==> src/rtl/snitch_tlb_refill_arbiter.sv <==
// rtl/snitch_tlb_refill_arbiter.sv - round-robin sharing of one L1 TLB refill port among NrPorts L0 TLBs
//
// Arbitrates L0 TLB miss requests round-robin. Each grant becomes one split
// request/response transaction on the L1 refill port. The PTE goes back to the
// granted L0 as a single-cycle ready pulse. An L1 fault is returned as an
// all-zero PTE, so the L0 raises the page fault on its next hit.
//
// Ports:
//   clk_i, rst_i      clock, synchronous active-high reset
//   flush_i           sfence; the in-flight response is discarded
//   l0_valid_i        per-port refill request, held until ready
//   l0_ready_o        one-hot pulse, PTE returned to that port this cycle
//   l0_va_i           per-port 20-bit VA to refill
//   l0_pte_o          PTE broadcast to all ports, valid where l0_ready_o is set
//   l0_is_4mega_o     4 MiB translation flag, broadcast
//   l1_req_valid_o    request to L1, with l1_req_ready_i and l1_req_va_o
//   l1_rsp_valid_i    L1 response (no backpressure), with l1_rsp_pte_i,
//                     l1_rsp_4mega_i and l1_rsp_fault_i
//
// All outputs come from registers. The ready pulse is registered in RESP, so it
// is visible in the cycle after RESP (that cycle is IDLE).
module snitch_tlb_refill_arbiter #(
    parameter int unsigned NrPorts = 2,
    parameter type l0_pte_t = logic
) (
    input  logic                     clk_i,
    input  logic                     rst_i,
    input  logic                     flush_i,
    input  logic [NrPorts-1:0]       l0_valid_i,
    output logic [NrPorts-1:0]       l0_ready_o,
    input  logic [NrPorts-1:0][19:0] l0_va_i,
    output l0_pte_t                  l0_pte_o,
    output logic                     l0_is_4mega_o,
    output logic                     l1_req_valid_o,
    input  logic                     l1_req_ready_i,
    output logic [19:0]              l1_req_va_o,
    input  logic                     l1_rsp_valid_i,
    input  l0_pte_t                  l1_rsp_pte_i,
    input  logic                     l1_rsp_4mega_i,
    input  logic                     l1_rsp_fault_i
);

    localparam int unsigned IdxW = (NrPorts > 1) ? $clog2(NrPorts) : 1;

    typedef enum logic [1:0] {
        ST_IDLE,
        ST_REQ,
        ST_WAIT,
        ST_RESP
    } state_e;

    state_e            state;
    logic [IdxW-1:0]   rr_ptr;
    logic [IdxW-1:0]   gnt_idx;
    logic              drop;
    logic [NrPorts-1:0] ready_q;

    logic [NrPorts-1:0] arb_valid;
    logic               arb_found;
    logic [IdxW-1:0]    arb_idx;
    logic               hi_found;
    logic [IdxW-1:0]    hi_idx;
    logic [IdxW-1:0]    rr_next;

    l0_pte_t            rsp_pte;
    logic               rsp_4mega;

    // A served L0 keeps valid asserted during its ready pulse and one cycle
    // after it. Masking that port for those two cycles avoids a duplicate refill.
    assign arb_valid = l0_valid_i & ~(l0_ready_o | ready_q);

    // Round robin: lowest set bit at or above rr_ptr, else lowest set bit
    // overall (wrap). The descending loop leaves the lowest index in each.
    always_comb begin
        arb_found = 1'b0;
        arb_idx   = '0;
        hi_found  = 1'b0;
        hi_idx    = '0;
        for (int p = int'(NrPorts) - 1; p >= 0; p--) begin
            if (arb_valid[p]) begin
                arb_found = 1'b1;
                arb_idx   = IdxW'(p);
                if (IdxW'(p) >= rr_ptr) begin
                    hi_found = 1'b1;
                    hi_idx   = IdxW'(p);
                end
            end
        end
        if (hi_found) begin
            arb_idx = hi_idx;
        end
    end

    // With NrPorts=1 this always yields 0, so rr_ptr stays constant.
    assign rr_next = (arb_idx == IdxW'(NrPorts - 1)) ? '0 : arb_idx + IdxW'(1);

    // A faulting translation is handed back as an all-zero (not accessed) PTE.
    assign rsp_pte   = l1_rsp_fault_i ? '0 : l1_rsp_pte_i;
    assign rsp_4mega = l1_rsp_4mega_i & ~l1_rsp_fault_i;

    always_ff @(posedge clk_i) begin
        if (rst_i) begin
            state          <= ST_IDLE;
            rr_ptr         <= '0;
            gnt_idx        <= '0;
            drop           <= 1'b0;
            ready_q        <= '0;
            l0_ready_o     <= '0;
            l0_pte_o       <= '0;
            l0_is_4mega_o  <= 1'b0;
            l1_req_valid_o <= 1'b0;
            l1_req_va_o    <= '0;
        end else begin
            l0_ready_o <= '0;
            ready_q    <= l0_ready_o;
            unique case (state)
                ST_IDLE: begin
                    drop <= 1'b0;
                    if (arb_found) begin
                        gnt_idx        <= arb_idx;
                        l1_req_va_o    <= l0_va_i[arb_idx];
                        rr_ptr         <= rr_next;
                        l1_req_valid_o <= 1'b1;
                        state          <= ST_REQ;
                    end
                end
                ST_REQ: begin
                    if (flush_i) begin
                        drop <= 1'b1;
                    end
                    if (l1_req_ready_i) begin
                        l1_req_valid_o <= 1'b0;
                        // A response arriving with the accept skips WAIT.
                        if (l1_rsp_valid_i) begin
                            l0_pte_o      <= rsp_pte;
                            l0_is_4mega_o <= rsp_4mega;
                            state         <= ST_RESP;
                        end else begin
                            state <= ST_WAIT;
                        end
                    end
                end
                ST_WAIT: begin
                    if (flush_i) begin
                        drop <= 1'b1;
                    end
                    if (l1_rsp_valid_i) begin
                        l0_pte_o      <= rsp_pte;
                        l0_is_4mega_o <= rsp_4mega;
                        state         <= ST_RESP;
                    end
                end
                ST_RESP: begin
                    // Flushed, or the requester withdrew: discard silently.
                    if (!drop && !flush_i && l0_valid_i[gnt_idx]) begin
                        l0_ready_o[gnt_idx] <= 1'b1;
                    end
                    drop  <= 1'b0;
                    state <= ST_IDLE;
                end
                default: begin
                    state <= ST_IDLE;
                end
            endcase
        end
    end

    // Only one L1 transaction may be outstanding; a response is legal only
    // while waiting or together with the request accept.
    rsp_only_when_outstanding: assert property (@(posedge clk_i) disable iff (rst_i)
        l1_rsp_valid_i |-> ((state == ST_WAIT) || (state == ST_REQ && l1_req_ready_i)));

endmodule

==> config.mk <==
export PLATFORM = ihp-sg13g2
export DESIGN_NAME = snitch_tlb_refill_arbiter
export DESIGN_NICKNAME = d
export VERILOG_FILES = /design/src/rtl/snitch_tlb_refill_arbiter.sv
export SDC_FILE = /design/constraint.sdc
export NUM_CORES = 1
export LEC_CHECK = 0
export ABC_AREA = 1
export BUFFER_PORTS_ARGS = -buffer_cell sg13g2_buf_2
export CELL_PAD_IN_SITES_DETAIL_PLACEMENT = 0
export CELL_PAD_IN_SITES_GLOBAL_PLACEMENT = 2
export CORE_MARGIN = 22
export CORE_UTILIZATION = 32
export CTS_BUF_LIST = sg13g2_buf_8
export DETAILED_ROUTE_END_ITERATION = 10
export MAX_ROUTING_LAYER = Metal4
export PLACE_DENSITY_LB_ADDON = 0.1
export REMOVE_ABC_BUFFERS = 1
export SYNTH_ARGS = -nofsm -noshare
export SYNTH_HDL_FRONTEND = slang
export SYNTH_SLANG_ARGS = --single-unit
==> constraint.sdc <==
create_clock -name clk_i -period 1.62 [get_ports clk_i]
set_input_delay 0.324 -clock clk_i [delete_from_list [all_inputs] [get_ports clk_i]]
set_output_delay 0.324 -clock clk_i [all_outputs]
set_load 0.005 [all_outputs]
---- Word level (Yosys, flattened, before mapping) ----
Cells that the tools add are included.
word-level totals
  flip-flop bits (word level) ............. 32
  input bits .............................. 50
  output and inout bits ................... 25
  logic and storage cells ................. 76
operators by class
  add/subtract/negate cells ............... 1
  order comparisons ....................... 4
  eq/ne operators ......................... 7
  muxes and demuxes ....................... 32
  bitwise gates (word level) .............. 7
  reduce and logical (&&, ||, !) cells .... 15
operator list
  cell                                                                   number
  20-bit 2-to-1 mux                                                      2
  1-bit 2-to-1 mux                                                       21
  1-bit case mux with 2 select lines                                     4
  2-bit case mux with 4 select lines                                     1
  2-bit 2-to-1 mux                                                       3
  2-bit != test, second input constant                                   3
  3-bit AND reduction                                                    2
  2-bit equality test, second input constant                             2
  1-bit by 2-bit < comparator with 1-bit output, second input constant   2
  2-bit AND reduction                                                    2
  2-bit nonzero test                                                     2
  2-bit OR reduction                                                     2
  1-bit logical AND                                                      3
  1-bit NOT                                                              3
  3-bit OR reduction                                                     1
  2-bit AND                                                              1
  2-bit by 1-bit equality test with 1-bit output, second input constant  1
  1-bit zero test                                                        2
  2-bit zero test                                                        1
  2-bit by 1-bit != test with 1-bit output, second input constant        1
  2-bit NOT                                                              1
  2-bit bitwise OR                                                       1
  1-bit adder, second input constant                                     1
  1-bit AND                                                              1
  other kinds (3)                                                        3

---- Logic depth before layout (Yosys ltp) ----
Gate-level depths: netlist of the first run.
  depth in word-level cells ............... 9
  gate-level depth with buffers ........... 10
  gate-level depth less buffers ........... 9

---- Worst setup path after synthesis of the first run ----
No wires, ideal clock.
  path kind ............................... input to register
  start point ............................. input l0_valid_i[1]
  end point ............................... register l1_req_va_o[8]
  arrival ................................. 1.020 ns
  slack ................................... 0.478 ns
  stages on the path ...................... 9
  buffers on the path ..................... 1
  cells stage by stage .................... inv_1 -> nor3_2 -> nor2_1 -> nor2b_2 -> nand2_2 -> buf_2 -> nor2b_1 -> nor2_1 -> nor2_1
on the way
  longest elaborated chain between the ends .. 7
  elaborated cells between the ends (all ways) .. 12
RTL lines
  element                                               RTL line  RTL
  start: declaration                                    29        input logic [NrPorts-1:0] l0_valid_i,
  2-bit AND *                                           70        assign arb_valid = l0_valid_i & ~(l0_ready_o | ready_q);
  1-bit 2-to-1 mux *                                    80        if (arb_valid[p]) begin
  1-bit 2-to-1 mux                                      83        if (IdxW'(p) >= rr_ptr) begin
  1-bit 2-to-1 mux                                      80
  1-bit 2-to-1 mux                                      89        if (hi_found) begin
  20-bit 2-to-1 mux (implied by the code) (2 in a row)  121       l1_req_va_o <= l0_va_i[arb_idx];
  end signal: assignment                                121
  end: declaration                                      36        output logic [19:0] l1_req_va_o,
Every way passes the cells marked *; elsewhere a longest branch is shown, timed or not. The select of a mux whose other input is x is not followed.
A chain may end at the register's enable or synchronous reset.

---- Worst setup path after layout of the first run ----
  start point ............................. input l0_valid_i[1]
  end point ............................... register l1_req_va_o[9]
The elaborated chain is that of the path after synthesis.

==> results of run 1 <==
[logic make-up (layout without fill, tap and decap cells)]
group           after synthesis  count (layout)  share of synthesized area (%)
simple gates                152             152                           40.7
buf+inv                      24             113                           5.05
flops                        32              32                           50.8
other cells                   1              32                          0.235
compound gates               11              11                           3.23
[synth_stat cells, drive strengths merged]
master and number:
nor2 44, inv 11, nand3b 1, nand2 53, buf 13, a21oi 9
nor3 6, nor2b 21, tiehi 1, nor4 2, o21ai 2, nand4 18
nand3 7, dfrbpq 32
[area by class of cell]
type / count / share of cell area, %
Tie cell: 32 / 5.48
Clock buffer: 9 / 5.01
Sequential cell: 32 / 37.0
Timing Repair Buffer: 93 / 19.1
Inverter: 11 / 1.41
Multi-Input combinational cell: 163 / 32.0
[how the worst min path moves through the flow]
stage                                to  cells past startpoint           from
final                        ready_q[0]                      2  l0_ready_o[0]
after global routing      l0_ready_o[0]                      1        gnt_idx
after CTS                    ready_q[0]                      2  l0_ready_o[0]
after detailed placement     ready_q[0]                      2  l0_ready_o[0]
after global placement       ready_q[0]                      2  l0_ready_o[0]
after floorplan           l0_ready_o[0]                      1        gnt_idx
[placed cells by master, fill, tap and decap left out, types with 9 or more instances in the layout]
cell type   n
nor2b_1    20
inv_1      11
nand2_1    52
buf_2      75
buf_1      18
a21oi_1     9
nand4_1    18
buf_8       9
nor2_1     44
dfrbpq_1   32
tiehi      32
[flip-flops by register name (all words and copies together) (netlist names)]
signal	cells
gnt_idx	1
l0_is_4mega_o	1
drop	1
state	2
l1_req_valid_o	1
rr_ptr	1
l0_pte_o	1
l0_ready_o	2
l1_req_va_o	20
ready_q	2
[routing by layer]
layer / vias to the layer above / wire length (um) / GRT usage [%]
Metal5: - / 0 / -
Metal4: 0 / 27 / 0
Metal3: 2 / 3580 / 9.14
Metal2: 670 / 4120 / 13.3
Metal1: 945 / - / -
[critical path, stage by stage]
cell and delay [ns]:
buf_2 0.06, inv_1 0.05, nor3_2 0.09, nor2_1 0.09, nor2b_2 0.10, inv_1 0.15
buf_1 0.18, nand2_1 0.06, nand2_1 0.05, nor2_1 0.07, nor2_1 0.04
[power by group]
group,switching [mW],internal [mW]
registers,0.0307,1.18
logic,0.213,0.160
clock network,0.214,0.406
total,0.457,1.75
[through the flow]
step	instance area, um2	util, %	hold slack (ns)	setup slack (ns)
2_1_floorplan	3220	-	0.269	0.121
3_5_place_dp	4030	43.5	0.287	0.221
4_1_cts	4240	45.8	0.297	0.396
5_1_grt	4240	45.8	0.315	0.251
6_report	4240	45.8	0.294	0.407
3_3_place_gp	4030	43.5	0.293	0.248
==> qor.yml, run 1 <==
synthesis.area_um2: 3090
grt_use_total_pct: 7.63
fin_setup_tns_ns: 0
layout.nets: 392
cts_tree: "done"
dp_cells: 331
yosysTopAreaCell: "dfrbpq_1"
critical_path_class: "primary input to flop"
clk_pin_slew_ns: 0.03
ff_latch_area_um2: 1570
postRouteAntennaNets: 0
hold_viol_final: 0
area_growth_pct: 37.3
worst_clock_skew_ns: 0.00217
relSlewSlack_pct: 90.7
cts_setup_buffers: 0
routed_wl_um: 7730
ys_seq_elements: 32
drive_gt1_share_pct: 25.6
cts_buffers: 9
chipHeight_um: 142
cellLeakagePower_nw: 326
initial_utilization_pct: 33.4
power_mw: 2.21
avgSynthCellArea_um2: 14.0
tightest_slew_ns: 0.233
ys.warnings.count: 1
cts_buffer_depth: 2
min_period_ns: 1.21
path_max_fanout: 8
reg2reg_slack_ns: 0.45
wl_per_cell_um: 22.7
insertion_delay_ns: 0.17
grt_max_degree: 9
multi_input_area_um2: 1360
vias: 1617
slew_violations: 0
r2r_cells: 9
r2r-end: "l1_req_va_o[9]"
critPathLaunchType: "primary input"
grt_first_pass_wirelength_um: 11700
die-area_um2: 20200
cts_resized: 0
vias_per_cell: 4.76
ys_top_cells_by_area: "dfrbpq_1 (51%), nand2_1 (12%), nor2_1 (10%), nand4_1 (6.3%), nor2b_1 (5.9%)"
antenna_found_initial: 0
setup_viol: 0
fmax_ghz: 0.825
powerDensity_nw_per_um2: 521
status: "finished, final reports clean"
layoutNonFillerInstCount: 340
cp-endpoint: "l1_req_va_o[9]"
cts_hold_buf: 0
hpwlAfterDp_um: 6460
ir_drop_uv: 3260
die_w_um: 142
clock-sinks: 32
rsz0062_at_grt: "false"
taps: 0
cp-end-kind: "flop"
syn_inst: 220
netlist.area_leader.share_pct: 50.8
crit_required_ns: 1.67
hp-class: "flop to flop"
max_cap_viol_count: 0
clock-root-buffer: "buf_8"
regToRegStartpoint: "l0_ready_o[1]"
port_buffers: 74
synthDistinctLibCells: 18
grt_pass1_vias: 1849
drv_fanout: 0
antennaDiodeCount: 0
num_rows: 25
fillers: 615
ys_seq_area_share_pct: 50.8
drt_first_pass_iters: 4
core_um2: 9250
htreeDepth: 3
grt_overflow: 0
arrival_ns: 1.27
routabilityCongestion: 0.671
io_pins: 75
critPathLaunch: "l0_valid_i[1]"
fin_crit_sh_pct: 74.9
drtIter0Drc: 44
drcViolationCount: 0
No activity file was read; power rests on OpenSTA's default activity.
==> run 2: changes to the inputs <==
- CORE_UTILIZATION: 32 -> 27
- clock period: 1.62 -> 1 ns (I/O delays scaled with it)
==> qor.yml, run 2 (same netlist as run 1, synthesis figures left out) <==
port_buffers: 74
vias: 1693
cts_tree: "done"
wl_per_cell_um: 22.1
critPathLaunchType: "flop"
max_cap_viol_count: 0
status: "finished, final reports clean"
drtIter0Drc: 52
insertion_delay_ns: 0.17
area_growth_pct: 52.1
setup_viol: 0
relSlewSlack_pct: 93.3
layout.nets: 414
ir_drop_uv: 9300
grt_pass1_vias: 1839
core_um2: 11300
fin_crit_sh_pct: 97.2
cp-end-kind: "flop"
min_period_ns: 0.972
drcViolationCount: 0
routed_wl_um: 7990
routabilityCongestion: 0.674
hold_viol_final: 0
drv_fanout: 0
final_common_cell: "buf_2"
reg2reg_slack_ns: 0.03
clock-sinks: 32
hp-class: "primary input to flop"
grt_first_pass_wirelength_um: 11800
die-area_um2: 22800
layout_common_cells: "buf_2 (81), nand2_1 (51), dfrbpq_1 (32), tiehi (32), nor2_1 (31)"
dp_cells: 350
final_core_util_pct: 41.6
cts_buffers: 9
slew_violations: 0
drt_first_pass_iters: 4
htreeDepth: 3
cts_hold_buf: 0
clock-root-buffer: "buf_8"
rsz0062_at_grt: "true"
antenna_found_initial: 0
grt_overflow: 0
drive_gt1_share_pct: 36.7
taps: 0
powerDensity_nw_per_um2: 803
tightest_slew_ns: 0.169
hpwlAfterDp_um: 6650
antennaDiodeCount: 0
chipHeight_um: 151
die_w_um: 151
io_pins: 75
cellLeakagePower_nw: 433
critical_path_class: "flop to flop"
initial_utilization_pct: 27.4
cts_buffer_depth: 2
vias_per_cell: 4.68
clk_pin_slew_ns: 0.02
largest_reg_flops: 20
grt_max_degree: 9
crit_required_ns: 1.05
postRouteAntennaNets: 0
worst_clock_skew_ns: 0.00196
arrival_ns: 1.02
layoutNonFillerInstCount: 362
fmax_ghz: 1.03
num_rows: 28
top_register: "l1_req_va_o"
path_max_fanout: 8
grt_use_total_pct: 6.86
run 2: cell types whose count changed in the layout (fill, tap and decap cells not counted), moves of 3 or more:
cell     delta
buf_8       +7
buf_4       +3
buf_2       +6
buf_1       +5
nor2_1     -13
nor2_2     +13
nor2b_2    +12
nor2b_1    -12
run 2: path summary, 6_finish.rpt:
kind,start,end,depth (start not counted)
max,ready_q[1],l1_req_va_o[14],8
min,l1_rsp_pte_i,l0_pte_o,3
max reg2reg,ready_q[1],l1_req_va_o[14],8
min reg2reg,l1_req_va_o[19],l1_req_va_o[19],2
run 2: layout make-up:
class	count	area, um2
Timing Repair Buffer	115	1160
Multi-Input combinational cell	163	1470
Clock buffer	9	212
Inverter	11	61.7
Sequential cell	32	1570
Tie cell	32	232
Fill cell	752	6580
run 2: power breakdown:
part / total [mW] / internal (mW) / switching [mW]
Clock: 1.01 / 0.658 / 0.352
Sequential: 1.96 / 1.92 / 0.0455
Combinational: 0.796 / 0.399 / 0.398
Total: 3.77 / 2.97 / 0.795
run 2: metrics by stage:
stage	total power, mW	hold WS [ns]	cell area, um2	setup slack [ns]	setup TNS [ns]
floorplan	2.29	0.253	3220	-0.402	-8.92
global route	3.96	0.213	4700	-0.0835	-1.33
detailed placement	2.68	0.295	4270	-0.123	-2.26
CTS	3.73	0.201	4500	0.00102	0
finish	3.77	0.210	4700	0.0284	0
global placement	2.68	0.294	4270	-0.125	-2.26
run 2: timing repair:
item                                   CTS  global route
setup buffers                            0             3
endpoints found under the hold margin    0             0
setup endpoints to repair               18            22
pin swaps                                0            37
resized for setup                        6            35
run 2: metal layers:
layer | GRT usage [%] | up-vias | wire [um]
Metal1 | - | 990 | -
Metal5 | - | - | 0
Metal3 | 7.77 | 4 | 3530
Metal4 | 0 | 0 | 13
Metal2 | 12.5 | 699 | 4440
run 2: worst max-delay path: stages, from the launching register on:
cell and delay, ns:
dfrbpq_1 0.17, nor3_2 0.13, nor2_2 0.06, nor2b_2 0.08, nand2_2 0.14, buf_8 0.13
nor2b_1 0.06, nor2_1 0.04, nor2_1 0.05
